## src/rtl/rfarb_pkg.sv

```systemverilog
// Shared defaults and the write-request record for the register-file write arbiter.
package rfarb_pkg;
    localparam int DATA_W     = 32;
    localparam int ADDR_W     = 5;
    localparam int FIFO_DEPTH = 4;
    localparam int STARVE_MAX = 8;

    typedef struct packed {
        logic [ADDR_W-1:0] addr;
        logic [DATA_W-1:0] data;
    } wr_req_t;
endpackage

```

## src/rtl/rfarb_fifo.sv

```systemverilog
// Small synchronous FIFO buffering long-latency write results; push is ignored when full,
// pop is ignored when empty, and push/pop may occur together.
module rfarb_fifo
    import rfarb_pkg::*;
#(
    parameter int WIDTH = ADDR_W + DATA_W,
    parameter int DEPTH = FIFO_DEPTH,
    localparam int PTR_W = $clog2(DEPTH)
) (
    input  logic             clk,
    input  logic             rst,
    input  logic             push,
    input  logic             pop,
    input  logic [WIDTH-1:0] din,
    output logic [WIDTH-1:0] dout,
    output logic             full,
    output logic             empty,
    output logic [PTR_W:0]   count
);
    localparam logic [PTR_W:0] FULL_CNT = (PTR_W+1)'(DEPTH);

    logic [WIDTH-1:0] mem [DEPTH];
    logic [PTR_W-1:0] wr_ptr;
    logic [PTR_W-1:0] rd_ptr;
    logic             push_ok;
    logic             pop_ok;

    assign full    = (count == FULL_CNT);
    assign empty   = (count == '0);
    assign push_ok = push && !full;
    assign pop_ok  = pop && !empty;
    assign dout    = mem[rd_ptr];

    always_ff @(posedge clk) begin
        if (push_ok) begin
            mem[wr_ptr] <= din;
        end
    end

    // Depth is a power of two, so pointers wrap by natural overflow.
    always_ff @(posedge clk or negedge rst) begin
        if (!rst) begin
            wr_ptr <= '0;
            rd_ptr <= '0;
            count  <= '0;
        end else begin
            if (push_ok) wr_ptr <= wr_ptr + 1'b1;
            if (pop_ok)  rd_ptr <= rd_ptr + 1'b1;
            case ({push_ok, pop_ok})
                2'b10:   count <= count + 1'b1;
                2'b01:   count <= count - 1'b1;
                default: count <= count;
            endcase
        end
    end
endmodule

```

## src/rtl/regfile_write_arbiter.sv

```systemverilog
// Shares the register-file write port between pipeline writeback (priority) and buffered
// long-latency results. Define RFARB_SCOREBOARD_EN to enable the pending-register scoreboard.
module regfile_write_arbiter
    import rfarb_pkg::*;
#(
    parameter int DATA_W     = rfarb_pkg::DATA_W,
    parameter int ADDR_W     = rfarb_pkg::ADDR_W,
    parameter int FIFO_DEPTH = rfarb_pkg::FIFO_DEPTH,
    parameter int STARVE_MAX = rfarb_pkg::STARVE_MAX
) (
    input  logic              clk,
    input  logic              rst,
    input  logic              wb_valid,
    input  logic [ADDR_W-1:0] wb_addr,
    input  logic [DATA_W-1:0] wb_data,
    input  logic              lu_valid,
    output logic              lu_ready,
    input  logic [ADDR_W-1:0] lu_addr,
    input  logic [DATA_W-1:0] lu_data,
    input  logic              issue_valid,
    input  logic [ADDR_W-1:0] issue_addr,
    input  logic [ADDR_W-1:0] chk_addr1,
    input  logic [ADDR_W-1:0] chk_addr2,
    output logic              busy1,
    output logic              busy2,
    output logic              stall_req,
    output logic              rf_we,
    output logic [ADDR_W-1:0] rf_waddr,
    output logic [DATA_W-1:0] rf_wdata
);
    localparam int PTR_W    = $clog2(FIFO_DEPTH);
    localparam int CNT_W    = $clog2(STARVE_MAX + 1);
    localparam int REQ_W    = ADDR_W + DATA_W;
    localparam int NUM_REGS = 2 ** ADDR_W;
    localparam logic [CNT_W-1:0] STARVE_LIM = CNT_W'(STARVE_MAX);

    logic              fifo_full;
    logic              fifo_empty;
    logic [PTR_W:0]    fifo_count;
    logic [REQ_W-1:0]  head_req;
    logic [ADDR_W-1:0] head_addr;
    logic [DATA_W-1:0] head_data;
    logic              wb_take;
    logic              pop_sel;
    logic              push;
    logic [CNT_W-1:0]  starve_cnt;
    logic [CNT_W-1:0]  starve_next;

    assign {head_addr, head_data} = head_req;

    // A writeback to r0 is a free slot, so it does not block draining.
    assign wb_take  = wb_valid && (wb_addr != '0);
    assign pop_sel  = !wb_take && !fifo_empty;
    assign push     = lu_valid && !fifo_full;
    assign lu_ready = !fifo_full;

    rfarb_fifo #(
        .WIDTH (REQ_W),
        .DEPTH (FIFO_DEPTH)
    ) u_fifo (
        .clk   (clk),
        .rst   (rst),
        .push  (push),
        .pop   (pop_sel),
        .din   ({lu_addr, lu_data}),
        .dout  (head_req),
        .full  (fifo_full),
        .empty (fifo_empty),
        .count (fifo_count)
    );

    always_ff @(posedge clk or negedge rst) begin
        if (!rst) begin
            rf_we    <= 1'b0;
            rf_waddr <= '0;
            rf_wdata <= '0;
        end else if (wb_take) begin
            rf_we    <= 1'b1;
            rf_waddr <= wb_addr;
            rf_wdata <= wb_data;
        end else if (pop_sel && (head_addr != '0)) begin
            rf_we    <= 1'b1;
            rf_waddr <= head_addr;
            rf_wdata <= head_data;
        end else begin
            rf_we    <= 1'b0;
            rf_waddr <= '0;
            rf_wdata <= '0;
        end
    end

    always_comb begin
        starve_next = starve_cnt;
        if ((fifo_count == '0) || pop_sel) begin
            starve_next = '0;
        end else if (starve_cnt != STARVE_LIM) begin
            starve_next = starve_cnt + 1'b1;
        end
    end

    always_ff @(posedge clk or negedge rst) begin
        if (!rst) begin
            starve_cnt <= '0;
            stall_req  <= 1'b0;
        end else begin
            starve_cnt <= starve_next;
            stall_req  <= (starve_next == STARVE_LIM);
        end
    end

`ifdef RFARB_SCOREBOARD_EN
    logic [NUM_REGS-1:0] pending;
    logic [NUM_REGS-1:0] pending_next;
    logic                rf_from_lu;

    // Clear lands on the edge the register file captures the LU write; a same-edge issue wins.
    always_comb begin
        pending_next = pending;
        if (rf_we && rf_from_lu) begin
            pending_next[rf_waddr] = 1'b0;
        end
        if (issue_valid && (issue_addr != '0)) begin
            pending_next[issue_addr] = 1'b1;
        end
    end

    always_ff @(posedge clk or negedge rst) begin
        if (!rst) begin
            pending    <= '0;
            rf_from_lu <= 1'b0;
        end else begin
            pending    <= pending_next;
            rf_from_lu <= pop_sel && (head_addr != '0);
        end
    end

    assign busy1 = (chk_addr1 != '0) && pending[chk_addr1];
    assign busy2 = (chk_addr2 != '0) && pending[chk_addr2];
`else
    logic unused_sb;
    assign unused_sb = ^{issue_valid, issue_addr, chk_addr1, chk_addr2};
    assign busy1     = 1'b0;
    assign busy2     = 1'b0;
`endif
endmodule

```

## config.mk

```make
export PLATFORM = asap7
export DESIGN_NAME = regfile_write_arbiter
export DESIGN_NICKNAME = d
export VERILOG_FILES = /design/src/rtl/rfarb_pkg.sv /design/src/rtl/rfarb_fifo.sv /design/src/rtl/regfile_write_arbiter.sv
export SDC_FILE = /design/constraint.sdc
export NUM_CORES = 1
export LEC_CHECK = 0
export ABC_AREA = 1
export BUFFER_PORTS_ARGS = -buffer_cell BUFx2_ASAP7_75t_R
export CAP_MARGIN = 20
export CORE_ASPECT_RATIO = 0.9
export CORE_UTILIZATION = 44
export CORNER = BC
export CTS_CLUSTER_DIAMETER = 20
export DETAILED_ROUTE_END_ITERATION = 16
export GPL_TIMING_DRIVEN = 1
export PLACE_DENSITY = 0.67
export RECOVER_POWER = 50
export SLEW_MARGIN = 15
export SYNTH_ARGS = -nofsm -noshare
export SYNTH_HDL_FRONTEND = slang
export SYNTH_SLANG_ARGS = --single-unit
```

## constraint.sdc

```tcl
# times in ps, capacitances in fF
create_clock -name clk -period 230 [get_ports clk]
set_clock_uncertainty 10 [all_clocks]
set_input_delay 69 -clock clk [delete_from_list [all_inputs] [get_ports clk]]
set_output_delay 69 -clock clk [all_outputs]
set_load 2 [all_outputs]
```

## asap7_excerpts/config.mk

```make
# Excerpt of asap7/config.mk
# The design's config.mk overrides what is set with ?=.
export DONT_USE_CELLS          = *x1p*_ASAP7* *xp*_ASAP7*
export DONT_USE_CELLS          += SDF* ICG*
export PLACE_DENSITY ?= 0.60
export MIN_ROUTING_LAYER       ?= M2
export MIN_CLK_ROUTING_LAYER   ?= M4
export MAX_ROUTING_LAYER       ?= M7
```

## asap7_excerpts/tech.lef

```lef
# Excerpt of asap7/lef/asap7_tech_1x_201209.lef
LAYER M1
  TYPE ROUTING ;
  DIRECTION VERTICAL ;
  PITCH 0.036 ;
  WIDTH 0.018 ;
END M1
LAYER M2
  TYPE ROUTING ;
  DIRECTION HORIZONTAL ;
  WIDTH 0.018 ;
  PITCH 0.045 0.036 ;
END M2
LAYER M3
  TYPE ROUTING ;
  DIRECTION VERTICAL ;
  PITCH 0.036 ;
  WIDTH 0.018 ;
END M3
LAYER M4
  TYPE ROUTING ;
  DIRECTION HORIZONTAL ;
  PITCH 0.048 ;
  WIDTH 0.024 ;
END M4
LAYER M5
  TYPE ROUTING ;
  DIRECTION VERTICAL ;
  PITCH 0.048 ;
  WIDTH 0.024 ;
END M5
LAYER M6
  TYPE ROUTING ;
  DIRECTION HORIZONTAL ;
  PITCH 0.064 ;
  WIDTH 0.032 ;
END M6
LAYER M7
  TYPE ROUTING ;
  DIRECTION VERTICAL ;
  PITCH 0.064 ;
  WIDTH 0.032 ;
  TYPE ROUTING ;
  DIRECTION VERTICAL ;
END M7
# Excerpt of asap7/lef/asap7sc7p5t_28_R_1x_220121a.lef
SITE asap7sc7p5t
  CLASS CORE ;
  SIZE 0.054 BY 0.270 ;
END asap7sc7p5t
```

## asap7_excerpts/setRC.tcl

```tcl
# Excerpt of asap7/setRC.tcl
# kohm/um and fF/um, for estimates until the routed wires are extracted.
set_layer_rc -layer M2 -resistance 4.62311E-02 -capacitance 1.84542E-01
set_layer_rc -layer M3 -resistance 3.63251E-02 -capacitance 1.53955E-01
set_layer_rc -layer M4 -resistance 2.03083E-02 -capacitance 1.89434E-01
set_layer_rc -layer M5 -resistance 1.93005E-02 -capacitance 1.71593E-01
set_layer_rc -layer M6 -resistance 1.18619E-02 -capacitance 1.76146E-01
set_layer_rc -layer M7 -resistance 1.25311E-02 -capacitance 1.47030E-01
set_wire_rc -signal -resistance 3.23151E-02 -capacitance 1.73323E-01
set_wire_rc -clock -resistance 5.13971E-02 -capacitance 1.44549E-01
```

## asap7_excerpts/cells.lib

```liberty
/* Excerpt of the cell library that the flow read, with its values unchanged. It holds, for a
   selection of cell families, the type with the most instances after synthesis of the first run. It
   also covers part of the worst setup path after synthesis of the first run. Some of that path's
   arcs have their delay table, with only the index points near the path's slews and loads. Units
   and nominal conditions, the same in each file, are given once. Other cells, attributes and tables
   are omitted. */
/* asap7/lib/NLDM/asap7sc7p5t_AO_RVT_FF_nldm_211120.lib.gz */
library (asap7sc7p5t_AO_RVT_FF_nldm_211120) {
  delay_model : table_lookup;
  capacitive_load_unit (1,ff);
  leakage_power_unit : "1pW";
  time_unit : "1ps";
  voltage_unit : "1V";
  nom_temperature : 0;
  nom_voltage : 0.77;
  operating_conditions (PVT_0P77V_0C) {
    process : 1;
    temperature : 0;
    voltage : 0.77;
  }
  cell (AO21x1_ASAP7_75t_R) {
    area : 0.08748;
    leakage_power () {
      value : 82.0151;
    }
    pin (Y) {
      direction : output;
      function : "(A1 * A2) + (B)";
    }
    pin (A1) {
      direction : input;
      capacitance : 0.620008;
    }
    pin (A2) {
      direction : input;
      capacitance : 0.634173;
    }
    pin (B) {
      direction : input;
      capacitance : 0.634463;
    }
  }
}
/* asap7/lib/NLDM/asap7sc7p5t_INVBUF_RVT_FF_nldm_220122.lib.gz */
library (asap7sc7p5t_INVBUF_RVT_FF_nldm_211120) {
  lu_table_template (delay_template_7x7_x1) {
    variable_1 : input_net_transition;
    variable_2 : total_output_net_capacitance;
  }
  cell (BUFx4f_ASAP7_75t_R) {
    area : 0.11664;
    pin (Y) {
      direction : output;
      function : "A";
      timing () {
        related_pin : "A";
        timing_sense : positive_unate;
        timing_type : combinational;
        cell_fall (delay_template_7x7_x1) {
          index_1 ("5, 10, 20");
          index_2 ("5.76, 11.52");
          values ( \
            "15.0062, 18.7808", \
            "16.6978, 20.4654", \
            "19.7144, 23.497" \
          );
        }
      }
    }
    pin (A) {
      direction : input;
      capacitance : 1.08995;
    }
  }
  cell (INVx1_ASAP7_75t_R) {
    area : 0.04374;
    leakage_power () {
      value : 32.6162;
    }
    pin (Y) {
      direction : output;
      function : "!A";
    }
    pin (A) {
      direction : input;
      capacitance : 0.683716;
    }
  }
}
/* asap7/lib/NLDM/asap7sc7p5t_OA_RVT_FF_nldm_211120.lib.gz */
library (asap7sc7p5t_OA_RVT_FF_nldm_211120) {
  cell (OAI21x1_ASAP7_75t_R) {
    area : 0.11664;
    leakage_power () {
      value : 91.5746;
    }
    pin (Y) {
      direction : output;
      function : "(!A1 * !A2) + (!B)";
    }
    pin (A1) {
      direction : input;
      capacitance : 1.23921;
    }
    pin (A2) {
      direction : input;
      capacitance : 1.07892;
    }
    pin (B) {
      direction : input;
      capacitance : 1.37889;
    }
  }
}
/* asap7/lib/NLDM/asap7sc7p5t_SIMPLE_RVT_FF_nldm_211120.lib.gz */
library (asap7sc7p5t_SIMPLE_RVT_FF_nldm_250407) {
  lu_table_template (delay_template_7x7) {
    variable_1 : input_net_transition;
    variable_2 : total_output_net_capacitance;
  }
  cell (AND2x4_ASAP7_75t_R) {
    area : 0.1458;
    pin (Y) {
      direction : output;
      function : "(A * B)";
      timing () {
        related_pin : "A";
        timing_sense : positive_unate;
        timing_type : combinational;
        cell_fall (delay_template_7x7) {
          index_1 ("20, 40");
          index_2 ("2.88, 5.76, 11.52");
          values ( \
            "19.2737, 21.5035, 25.3264", \
            "24.3851, 26.717, 30.6194" \
          );
        }
      }
    }
    pin (A) {
      direction : input;
      capacitance : 1.12829;
    }
    pin (B) {
      direction : input;
      capacitance : 1.0873;
    }
  }
  cell (NAND2x1_ASAP7_75t_R) {
    area : 0.08748;
    cell_leakage_power : 73.0228;
    leakage_power () {
      value : 73.0228;
    }
    pin (Y) {
      direction : output;
      function : "(!A) + (!B)";
    }
    pin (A) {
      direction : input;
      capacitance : 1.07898;
    }
    pin (B) {
      direction : input;
      capacitance : 1.08055;
    }
  }
  cell (NAND2x2_ASAP7_75t_R) {
    area : 0.1458;
    pin (Y) {
      direction : output;
      function : "(!A) + (!B)";
      timing () {
        related_pin : "B";
        timing_sense : negative_unate;
        timing_type : combinational;
        cell_rise (delay_template_7x7) {
          index_1 ("5, 10");
          index_2 ("1.44, 2.88, 5.76");
          values ( \
            "6.34255, 8.44249, 12.4331", \
            "7.92297, 10.0419, 14.0515" \
          );
        }
      }
    }
    pin (A) {
      direction : input;
      capacitance : 2.09909;
    }
    pin (B) {
      direction : input;
      capacitance : 2.22176;
    }
  }
  cell (OR2x6_ASAP7_75t_R) {
    area : 0.17496;
    pin (Y) {
      direction : output;
      function : "(A) + (B)";
      timing () {
        related_pin : "B";
        timing_sense : positive_unate;
        timing_type : combinational;
        cell_fall (delay_template_7x7) {
          index_1 ("5, 10, 20");
          index_2 ("2.88, 5.76, 11.52");
          values ( \
            "18.3755, 20.3946, 23.6763", \
            "19.5842, 21.6025, 24.8864", \
            "21.9088, 23.9224, 27.1993" \
          );
        }
      }
    }
    pin (A) {
      direction : input;
      capacitance : 1.11296;
    }
    pin (B) {
      direction : input;
      capacitance : 1.10821;
    }
  }
}
/* asap7/lib/NLDM/asap7sc7p5t_SEQ_RVT_FF_nldm_220123.lib */
library (asap7sc7p5t_SEQ_RVT_FF_nldm_220123) {
  lu_table_template (delay_template_7x7) {
    variable_1 : input_net_transition;
    variable_2 : total_output_net_capacitance;
  }
  cell (DFFASRHQNx1_ASAP7_75t_R) {
    area : 0.37908;
    pin (QN) {
      direction : output;
      function : "IQN";
      timing () {
        related_pin : "CLK";
        timing_sense : non_unate;
        timing_type : rising_edge;
        cell_fall (delay_template_7x7) {
          index_1 ("5, 10");
          index_2 ("2.88, 5.76");
          values ( \
            "46.7566, 56.3899", \
            "48.2945, 57.9249" \
          );
        }
      }
    }
    pin (CLK) {
      direction : input;
      capacitance : 0.503152;
    }
    pin (D) {
      direction : input;
      capacitance : 0.623429;
    }
    pin (RESETN) {
      direction : input;
      capacitance : 0.802909;
    }
    pin (SETN) {
      direction : input;
      capacitance : 1.16446;
    }
    ff (IQN,IQNN) {
      clear : "!SETN";
      clocked_on : "CLK";
      next_state : "!D";
      preset : "!RESETN";
    }
  }
}
```

# == Word-level counts from Yosys, hierarchy flattened ==
# Memory sizes are Yosys's and may differ from the RTL's.
# Index checks and enable logic that the tools add are counted.
# word_totals
register_bits,50
ramBits,148
memories,1
# mem_list
name,depth,word_bits,rd,rd_ports_with_merged_regs,wr,line_no,text
u_fifo.mem,4,37,1,0,1,rfarb_fifo.sv:22,logic [WIDTH-1:0] mem [DEPTH];
# classes
add_sub_neg,5
eq_ne,5
mux,11
n_reduce_logical,14
# ops
op,n
32-bit 2-to-1 mux,2
5-bit 2-to-1 mux,2
5-bit nonzero test,2
4-bit 2-to-1 mux,2
1-bit logical AND,6
3-bit one-hot mux with 2 select lines,1
"2-bit by 1-bit adder with 2-bit output, second input constant",2
"4-bit by 1-bit adder with 4-bit output, second input constant",1
"4-bit == test, second input constant",1
1-bit 2-to-1 mux,4
"4-bit != test, second input constant",1
"3-bit by 1-bit adder with 3-bit output, second input constant",1
"3-bit == test, second input constant",1
1-bit zero test,3
3-bit zero test,1
"3-bit by 1-bit subtractor with 3-bit output, second input constant",1
"2-bit by 1-bit == test with 1-bit output, second input constant",1
"2-bit == test, second input constant",1
2-bit nonzero test,1
1-bit logical OR,1

# == Logic depth before layout (Yosys ltp) ==
# Gate-level depths: netlist of the first run.
# depth
word_depth,7
depth_mapped,10

# == Modules after synthesis ==
# From an unflattened synthesis of the first run, not the netlist that was laid out.
# hier_totals
hier_cells,961
hier_area_um2,128.989
# by_module_without_submodules
mod,n_inst,cells_each,area_each_um2,seq_area_each_um2
rfarb_fifo,1,734,98.138,45.810
regfile_write_arbiter,1,227,30.851,16.300

# == Worst setup path after synthesis of the first run ==
# OpenSTA, ideal clock, no wires.
# synth_timing
path_type,flip-flop to flip-flop
start,reg u_fifo.count[0]
end,mem u_fifo.mem[1][10] in the netlist's numbering
t_arrival_ps,184.0
required_ps,205.0
slack_ps,21.0
path_stages_with_launch,9
n_path_buf,2
period_less_slack_ps,209.0
path_cell_list,DFFASRHQNx1 AND2x4 NAND2x2 NAND2x2 OR2x6 OR2x6 BUFx12f BUFx4f OAI21x1
# synth_via
elab_chain_cells,6
# synth_lines
item,line_no,text
start: declaration,rfarb_fifo.sv:18,output logic [PTR_W:0] count
start signal: assignment,rfarb_fifo.sv:50,2'b10: count <= count + 1'b1;
start signal: assignment,rfarb_fifo.sv:51,2'b01: count <= count - 1'b1;
start signal: assignment,rfarb_fifo.sv:52,default: count <= count;
3-bit == test (*),rfarb_fifo.sv:28,assign full = (count == FULL_CNT);
1-bit zero test (*),--,
net lu_ready,regfile_write_arbiter.sv:17,"output logic lu_ready,"
1-bit logical AND,regfile_write_arbiter.sv:54,assign push = lu_valid && !fifo_full;
1-bit logical AND (*),rfarb_fifo.sv:30,assign push_ok = push && !full;
1-bit 2-to-1 mux (*),rfarb_fifo.sv:35,if (push_ok) begin
1-bit 2-to-1 mux (implied by the code) (*),rfarb_fifo.sv:36,mem[wr_ptr] <= din;
end: declaration,rfarb_fifo.sv:22,
# The timed path passes the listed nets; every way through them passes the cells marked *.

# == Worst setup path after layout of the first run ==
# layout_timing
start,reg u_fifo.count[1]
end,mem u_fifo.mem[0][27] in the netlist's numbering
# layout_via
elab_chain_cells,6
# layout_lines
item,line_no
3-bit == test (*),rfarb_fifo.sv:28
1-bit zero test (*),"rfarb_fifo.sv:30, regfile_write_arbiter.sv:54"
1-bit logical AND,regfile_write_arbiter.sv:54
1-bit logical AND (*),rfarb_fifo.sv:30
1-bit 2-to-1 mux (*),rfarb_fifo.sv:35
1-bit 2-to-1 mux (implied by the code) (*),rfarb_fifo.sv:36
# Every way passes the cells marked *; elsewhere a longest branch is shown, timed or not.

# == Use of the excerpt's cells after synthesis of the first run ==
# synth_cell_usage
cell_type,n,total_area_um2
AO21x1,170,14.872
INVx1,162,7.086
OAI21x1,155,18.079
NAND2x1,152,13.297
DFFASRHQNx1,50,18.954
BUFx4f,7,0.816
OR2x6,3,0.525
NAND2x2,3,0.437
AND2x4,1,0.146
types not in the excerpt (23),335,62.738
total,1038,136.950

# == Cell delays on the worst setup path before layout of the first run ==
# OpenSTA, ideal clock, no wires.
# synth_path_start
path_type,flip-flop to flip-flop
launch_clock_arrival_ps,0.0
# synth_path_arcs
cell_type,pins,edges,in_slew_ps,load_fF,arc_delay_ps,t_out_ps
DFFASRHQNx1,CLK -> QN,rise -> fall,0.0,3.87,48.5,48.5
AND2x4,A -> Y,fall -> fall,31.5,4.37,23.4,71.9
NAND2x2,B -> Y,fall -> rise,9.6,4.22,11.8,83.7
NAND2x2,B -> Y,rise -> fall,19.4,5.11,13.0,96.7
OR2x6,B -> Y,fall -> fall,17.2,3.21,21.5,118.2
OR2x6,B -> Y,fall -> fall,9.0,3.29,19.6,137.8
BUFx12f,A -> Y,fall -> fall,8.5,15.38,16.1,153.9
BUFx4f,A -> Y,fall -> fall,11.3,10.79,20.4,174.3
OAI21x1,A2 -> Y,fall -> rise,16.7,0.62,9.7,184.0
# synth_path_end
t_arrival_ps,184.0
required_ps,205.0
slack_ps,21.0

==> impl_metrics.toml, run 1 <==
[critical_path]
reg2reg_from = "u_fifo.count[1]"
crit_arrival_ps = 278
crit_start = "u_fifo.count[1]"
worst_ep_required_time_ps = 274
cp-end-kind = "flop"
critPathMaxFanout = 18
criticalPathCategory = "flop to flop"
worst_setup_path_start_kind = "flop"

[grt]
gr-usage-all-layers_pct = 7.99
grt_pass1_vias = 8347
grt_first_pass_wirelength_microns = 3970
grt-ovfl-total = 0
grt_max_degree = 37

[timing]
fmax_ghz = 4.28
slew_headroom_pct = 76.2
worst_slack_ps = -3.84
tightestPinTransition_ps = 76.1
fin_crit_sh_pct = 102
rsz0062_at_grt = "yes"
hold_viol = 0
setup_violations = 26
min_period_ps = 234
whs_ps = 4.90
slew_viol_final = 0

[synthesis]
synth_top_cell_by_area = "DFFHQNx1"
ys_seq_area_share_pct = 45.4
synth_warnings = 1
syn-instance-count = 1038
synth_seq_cells = 198
synth.top_cell.area_share_pct = 31.5
ys.flop_type = "DFFHQNx1"
synth.avg_cell_area_sq_um = 0.132
syn_area_sq_um = 137
netlist-cell-type-count = 32
netlist_top_cells_area = "DFFHQNx1 (32%), DFFASRHQNx1 (14%), OAI21x1 (13%), AO21x1 (11%), NAND2x1 (9.7%)"
async_reset_ff_share_pct = 25.3

[placement]
gp_congestion = 0.528
dp_hpwl_microns = 1730
dp_slack_ps = -6.59
io_buffers = 117
placed_cells = 1311

[floorplan]
initial_core_util_pct = 44.9
die_x_microns = 20.6
rows = 61
io_pins = 136
chipHeight_microns = 18.7
dieArea_sq_um = 386
core_area_sq_um = 305

[detailed_routing]
route.m3.wl_microns = 1120
wl_per_cell_microns = 1.80
vias = 8557
wl_m4_microns = 184
drtPass1Iterations = 3
drc = 0
m2Wirelength_microns = 1080
drt_iter0_drc = 120
drt-vias-per-instance = 6.30
ant_nets = 0
routed_wl_microns = 2450

[clock_tree]
clock-sinks = 198
clock_path_buffers = 2
h-tree-depth = 4
cts.clk_slew.worst_paths_ps = 15
cts_tree = "done"
cts_buffers = 17
clk_latency_ps = 66
cts_root_buf = "BUFx4"

[power_and_ir_drop]
total_power_mw = 7.23
irDropWorstVdd_v = 0.0116
p_per_area_nw_per_um2 = 46400
leakage_nw = 84.5

[finish]
fin_nets = 1318
area_growth_pct = 13.7
antennaDiodeCount = 0
mostFrequentLayoutCells = "AO21x1 (170), INVx1 (162), OAI21x1 (155)"
mostFrequentLayoutCell = "AO21x1"
final_cells = 1359
n_fill_cell = 1656
drive_gt1_share_pct = 21.6

[worst_hold_path]
hp-start = "wb_data[13]"
hold_path.class = "input pin to flop"

[status]
failed_checks = "negative setup slack"
status = "finished with violations"

[run]
cap_violations = 0
[flip-flops by register name, indices dropped and copies added (netlist names)]
signal and cells:
rf_waddr 5, rf_wdata 32, rf_we 1, stall_req 1, starve_cnt 4, u_fifo.count 3
u_fifo.mem 148, u_fifo.rd_ptr 2, u_fifo.wr_ptr 2
[logic make-up after synthesis]
family          synth area share [%]
compound gates                  25.0
simple gates                    17.6
buf+inv                         11.1
flops                           45.4
xor+xnor                       0.937
other cells                   0.0639
[through the flow]
stage	instance area (sq um)	util (%)	TNS [ps]
5_1_grt	156	51.0	-648
2_1_floorplan	139	-	0
3_3_place_gp	149	48.7	-111
6_report	156	51.0	-40.7
3_5_place_dp	149	48.7	-163
4_1_cts	155	50.7	-8.25
[routing by layer]
metal  share of wire, %  vias to the layer above  track usage, %
M7                    0                        -               0
M6                    0                        0               0
M5                  2.9                        0            2.26
M4                  7.5                       76            2.61
M3                   46                      324            15.2
M2                   44                     4593            19.1
M1                    -                     3564               -
[path summary, 6_finish.rpt]
| kind | cells after the start | endpoint | slack (ps) |
|---|---|---|---|
| min in group asynchronous | 2 | u_fifo.rd_ptr[1] | 8 |
| setup / recovery | 10 | u_fifo.mem[0][27] | -4 |
| max in group asynchronous | 3 | rf_waddr[2] | 144 |
| setup reg to reg | 10 | u_fifo.mem[0][27] | -4 |
| hold / removal | 3 | rf_wdata[13] | 5 |
| hold reg to reg | 1 | u_fifo.mem[3][16] | 24 |
[synthesized netlist by cell type (all sizes together), types with 2 or more instances]
cell / n
AND2: 34
AO21: 170
AO32: 2
AOI21: 3
BUF: 65
DFFASRHQN: 50
DFFHQN: 148
INV: 164
NAND2: 155
NOR2: 68
NOR3: 3
OAI21: 155
OAI22: 3
OR2: 3
XOR2: 7
[power breakdown]
group,leakage [nW],internal [mW],switching [mW]
clock,4.71,0.506,0.538
sequential,28.9,2.41,0.376
combinational,51.0,1.63,1.77
total,84.5,4.55,2.68
[area by class of cell]
| cell class | instances | area [sq um] | share of cell area (%) |
|---|---|---|---|
| well taps | 122 | 3.56 | 2.29 |
| multi-input cells | 609 | 59.5 | 38.2 |
| inverters | 164 | 7.30 | 4.69 |
| clock buffers | 19 | 3.78 | 2.43 |
| clock inverters | 13 | 1.81 | 1.16 |
| flip-flops and latches | 198 | 62.1 | 39.9 |
| tie cells | 52 | 2.27 | 1.46 |
| repair buffers | 182 | 15.4 | 9.87 |
[worst max-delay path: stages (launching register included)]
cell and delay [ps]:
DFFASRHQNx1 45, AND2x4 18, NAND2x2 6, BUFx3 13, NAND2x1 18, INVx3 13
NAND2x2 12, OR2x2 32, BUFx6f 27, NAND2x1 12, OAI21x1 7
[what timing repair did]
action                                 4_1_cts  5_1_grt
pin swaps                                    1        5
hold buffers                                 1        0
setup endpoints to repair                   33       19
resized for setup                            1       14
cloned                                       0        2
setup buffers                                3       10
endpoints found under the hold margin        6        0
Note: power is estimated with default switching activity, not from simulation.
==> run 2: changes to the inputs <==
CORE_UTILIZATION = 43   (was 44)
GPL_TIMING_DRIVEN = default   (was 1)
PLACE_DENSITY = 0.66   (was 0.67)
SYNTH_HIERARCHICAL = 1   (was default)
SYNTH_MINIMUM_KEEP_SIZE = 0   (was default)
==> impl_metrics.toml, run 2 <==
[detailed_routing]
drt-vias-per-instance = 6.48
wl_per_cell_microns = 1.88
drt_iter0_drc = 160
routed_wl_microns = 2390
drtPass1Iterations = 3
ant_nets = 0
drc = 0
vias = 8234

[power_and_ir_drop]
p_comb_share_pct = 46.7
p_sw_mw = 2.60
switching_share_pct = 35.5
seq_power_share_pct = 38.5
total_power_mw = 7.32
leakage_nw = 81.6
p_int_mw = 4.72
p_clk_share_pct = 14.8
p_per_area_nw_per_um2 = 48900
irDropWorstVdd_v = 0.0104

[clock_tree]
clock_path_buffers = 2
clk_latency_ps = 63
cts.clk_slew.worst_paths_ps = 16
cts_tree = "done"
h-tree-depth = 4
cts_buffers = 17
clock-sinks = 198
cts_root_buf = "BUFx4"

[timing]
hold_viol = 0
min_period_ps = 238
fmax_ghz = 4.21
worst_slack_ps = -7.62
slew_headroom_pct = 65.2
setup_violations = 1
slew_viol_final = 0
tightestPinTransition_ps = 111
whs_ps = 6.91
fin_crit_sh_pct = 103
rsz0062_at_grt = "yes"
tns_ps = -7.62

[finish]
drive_gt1_share_pct = 26.3
largest_reg_flops = 148
antennaDiodeCount = 0
stdcell_area_sq_um = 150
n_fill_cell = 1591
top_regs = "u_fifo/mem x148, rf_wdata x32, rf_waddr x5"
regMostFlops = "u_fifo/mem"
area_growth_pct = 15.9
seq_area_sq_um = 62.1
multi_input_comb_area_sq_um = 57.4
fin_nets = 1231
mostFrequentLayoutCells = "AO21x1 (223), NAND2x1 (148), DFFHQNx1 (148)"
mostFrequentLayoutCell = "AO21x1"

[critical_path]
worst_setup_path_start_kind = "flop"
cp_slowest_cell = "DFFASRHQNx1"
reg2regPathDepth = 9
worst_ep_required_time_ps = 151
slowest_delay_ps = 49
reg2reg_from = "u_fifo/rd_ptr[1]"
r2r-end = "rf_wdata[19]"
criticalPathCategory = "flop to output pin"
reg2reg_slack_ps = 0.6
crit_arrival_ps = 159
critPathBufInv = 2
path_delay_family = "flip-flops"
critPathMaxFanout = 2
cp-end-kind = "output pin"
crit_chain = "NAND2x2, NOR2x1, INVx2, BUFx3"

[placement]
dp_hpwl_microns = 1580
gp_congestion = 0.522
io_buffers = 117
place_area_sq_um = 142

[synthesis]
netlist_top_cells_area = "DFFHQNx1 (33%), AO21x1 (15%), DFFASRHQNx1 (15%), NAND2x1 (10%), OA21x2 (6.0%)"
synth.most_common_cell = "AO21x1"
ys.flop_type = "DFFHQNx1"
synth_seq_cells = 198
syn-instance-count = 961
async_reset_ff_share_pct = 25.3
ys_seq_area_share_pct = 48.2
synth_warnings = 33
synthTopCellsByCount = "AO21x1 (223), NAND2x1 (152), DFFHQNx1 (148)"
synth.avg_cell_area_sq_um = 0.134
synth.top_cell.area_share_pct = 33.5
syn_area_sq_um = 129
synth_top_cell_by_area = "DFFHQNx1"
netlist-cell-type-count = 25

[grt]
gr-usage-all-layers_pct = 7.68
grt_first_pass_wirelength_microns = 3750
grt-ovfl-total = 0
grt_pass1_vias = 7758
grt_max_degree = 35

[floorplan]
dieArea_sq_um = 373
io_pins = 136
initial_core_util_pct = 43.8
rows = 60
die_x_microns = 20.3
chipHeight_microns = 18.4
core_area_sq_um = 295

[worst_hold_path]
hold-path-endpoint = "rf_wdata[22]"
hp-start = "wb_data[22]"
worstHoldPathCells = 3
hold_path.class = "input pin to flop"

[status]
failed_checks = "negative setup slack"
status = "finished with violations"

[run]
cap_violations = 0
[run 2: changes by cell type in the layout (fill, tap and decap cells not counted), sizes merged, moves of 3 or more]
cell / previous run / this run
AND2: 34 / 5
OA21: 1 / 76
INV: 175 / 96
BUF: 201 / 190
AO21: 170 / 223
OAI22: 3 / 0
NOR2: 68 / 89
OAI21: 155 / 40
AO32: 2 / 5
[run 2: logic make-up after synthesis]
family / synth area share (%)
AOI/OAI and AO/OA: 25.7
and+or+nand+nor: 17.6
DFF: 48.2
buffers and inverters: 7.53
xor gates and xnor gates: 0.995
other: 0.102
[run 2: repair_timing]
item,CTS,global route
hold buffers,1,0
hold endpoints to repair,10,0
resized for setup,1,13
gates cloned,0,3
endpoints found under the setup margin,1,40
pin swaps,1,7
setup buffers,2,9
[run 2: power groups by stage]
stage	clock (mW)	sequential, mW	combinational [mW]
after floorplan	0	2.83	2.93
after global placement	0	2.86	3.33
after detailed placement	0	2.86	3.35
after CTS	1.09	2.82	3.37
after global routing	1.13	2.85	3.59
final	1.08	2.82	3.42
[run 2: final cells by class]
class,count,share of cell area [%]
well taps,120,2.34
repair inverters,1,0.0390
clock inverters,12,1.28
multi-input cells,611,38.4
flip-flops and latches,198,41.5
clock buffers,20,2.75
tie cells,52,1.52
repair buffers,170,9.59
inverters,86,2.56
[run 2: layer usage]
| layer | routed length [microns] | global-route usage, % |
|---|---|---|
| M2 | 1070 | 19.0 |
| M3 | 1060 | 14.1 |
| M4 | 172 | 2.17 |
| M5 | 93 | 2.69 |
| M6 | 0 | 0 |
| M7 | 0 | 0 |
[run 2: worst max-delay path by stage]
stage,start,endpoint,slack [ps],cells after the start
after floorplan,u_fifo/count[1],u_fifo/mem[2][13],-0.9,11
after global placement,u_fifo/count[1],u_fifo/mem[0][15],3,10
after detailed placement,u_fifo/count[1],u_fifo/mem[0][15],3,10
after CTS,u_fifo/count[0],lu_ready,-10,4
after global routing,u_fifo/count[1],lu_ready,-15,4
final,u_fifo/count[1],lu_ready,-8,4
[run 2: through the flow]
stage,worst slack [ps],instances,utilization [%]
finish,-7.62,1270,50.7
CTS,-10.3,1259,50.3
global placement,2.67,1224,48.1
detailed placement,2.59,1224,48.1
global route,-14.9,1270,50.7
floorplan,-0.874,1010,-
[run 2: worst reg2reg max path: stages (launching register included)]
cell         delay, ps
DFFASRHQNx1         60
BUFx6f              23
AO21x1              16
AO21x1              17
NAND2x1             12
OR4x1               17
OAI21x1             11
BUFx6f              19
BUFx6f              20
OAI21x1             11
==> run 3: changes to the inputs <==
SKIP_CTS_REPAIR_TIMING = 1   (was default)
==> impl_metrics.toml, run 3 (synthesis results as in run 2) <==
[status]
status = "finished with violations"
failed_checks = "negative setup slack"

[timing]
tns_ps = -9.19
min_period_ps = 239
fin_crit_sh_pct = 104
setup_violations = 1
worst_slack_ps = -9.19
hold_viol = 0
fmax_ghz = 4.18
slew_headroom_pct = 65.0
rsz0062_at_grt = "yes"
slew_viol_final = 0
tightestPinTransition_ps = 112
whs_ps = 6.99

[detailed_routing]
wl_per_cell_microns = 1.88
ant_nets = 0
drt_iter0_drc = 149
drtPass1Iterations = 4
drt-vias-per-instance = 6.47
vias = 8213
routed_wl_microns = 2390
drc = 0

[floorplan]
initial_core_util_pct = 43.8
io_pins = 136
die_x_microns = 20.3
dieArea_sq_um = 373
core_area_sq_um = 295
rows = 60
chipHeight_microns = 18.4

[critical_path]
criticalPathCategory = "flop to output pin"
crit_arrival_ps = 160
reg2reg_slack_ps = 0.3
worst_setup_path_start_kind = "flop"
r2r-end = "rf_wdata[19]"
cp_slowest_cell = "DFFASRHQNx1"
cp-end-kind = "output pin"
critPathMaxFanout = 3
reg2reg_from = "u_fifo/rd_ptr[1]"
crit_start = "u_fifo/count[1]"
reg2regPathDepth = 9
worst_ep_required_time_ps = 151
slowest_delay_ps = 52
crit_chain = "NAND2x2, NOR2x1, INVx2, BUFx3"

[placement]
io_buffers = 117
dp_hpwl_microns = 1580
gp_congestion = 0.522

[clock_tree]
cts_buffers = 17
h-tree-depth = 4
clk_latency_ps = 63
cts_tree = "done"
clock-sinks = 198
cts.clk_slew.worst_paths_ps = 16
cts_root_buf = "BUFx4"
clock_path_buffers = 2

[finish]
top_regs = "u_fifo/mem x148, rf_wdata x32, rf_waddr x5"
largest_reg_flops = 148
mostFrequentLayoutCells = "AO21x1 (223), NAND2x1 (149), DFFHQNx1 (148)"
drive_gt1_share_pct = 26.3
final_core_utilization_pct = 50.8
fin_nets = 1230
area_growth_pct = 16.0
regMostFlops = "u_fifo/mem"
mostFrequentLayoutCell = "AO21x1"
antennaDiodeCount = 0

[power_and_ir_drop]
p_comb_share_pct = 46.7
p_sw_mw = 2.60
p_int_mw = 4.72
irDropWorstVdd_v = 0.0108
seq_power_share_pct = 38.5
leakage_nw = 81.9
switching_share_pct = 35.5
p_per_area_nw_per_um2 = 48900
p_clk_share_pct = 14.8

[grt]
grt_pass1_vias = 7751
gr-usage-all-layers_pct = 7.68
grt_first_pass_wirelength_microns = 3750
grt-ovfl-total = 0
grt_max_degree = 35

[worst_hold_path]
hold-path-endpoint = "rf_wdata[22]"
hp-start = "wb_data[22]"
hold_path.class = "input pin to flop"
worstHoldPathCells = 3

[run]
cap_violations = 0
## run 3: cell type report
cell class	count	area, sq um
Inverter	86	3.82
Tie cell	52	2.27
Sequential cell	198	62.1
Multi-Input combinational cell	611	57.4
Fill cell	1590	145
Timing Repair Buffer	169	14.4
Timing Repair inverter	1	0.0583
Clock inverter	12	1.91
Tap cell	120	3.50
Clock buffer	20	4.11
## run 3: worst max-delay path by stage
stage	end	slack (ps)	cells after the start
after floorplan	u_fifo/mem[2][13]	-0.9	11
after global placement	u_fifo/mem[0][15]	3	10
after detailed placement	u_fifo/mem[0][15]	3	10
after CTS	lu_ready	-15	4
after global routing	lu_ready	-17	4
final	lu_ready	-9	4
## run 3: layer usage
metal  wire (microns)  track usage [%]  vias up  part of all wire (%)
M1                  -                -     3407                     -
M3               1060             14.1      321                    44
M4                171             2.17       89                   7.1
M2               1060             19.0     4394                    44
M6                  0                0        0                     0
M7                  0                0        -                     0
M5                 96             2.69        2                   4.0
## run 3: per-stage QoR
step | setup slack [ps] | std cells | total power, mW | area (sq um)
2_1_floorplan | -0.874 | 1010 | 5.75 | 131
3_3_place_gp | 2.67 | 1224 | 6.19 | 142
3_5_place_dp | 2.59 | 1224 | 6.21 | 142
4_1_cts | -14.7 | 1256 | 7.27 | 148
5_1_grt | -16.7 | 1269 | 7.57 | 150
6_report | -9.19 | 1269 | 7.32 | 150
## run 3: power groups by stage
stage	Clock [mW]	Sequential (mW)	Combinational (mW)
2_1_floorplan	0	2.83	2.93
3_3_place_gp	0	2.86	3.33
3_5_place_dp	0	2.86	3.35
4_1_cts	1.09	2.82	3.36
5_1_grt	1.13	2.85	3.59
6_report	1.08	2.82	3.42
## run 3: worst max-delay path, delay by kind of cell, from the launching register on
family	cells	cell delay, ps
flip-flops	1	52
AND/OR/NAND/NOR	2	23
buffers and inverters	2	22
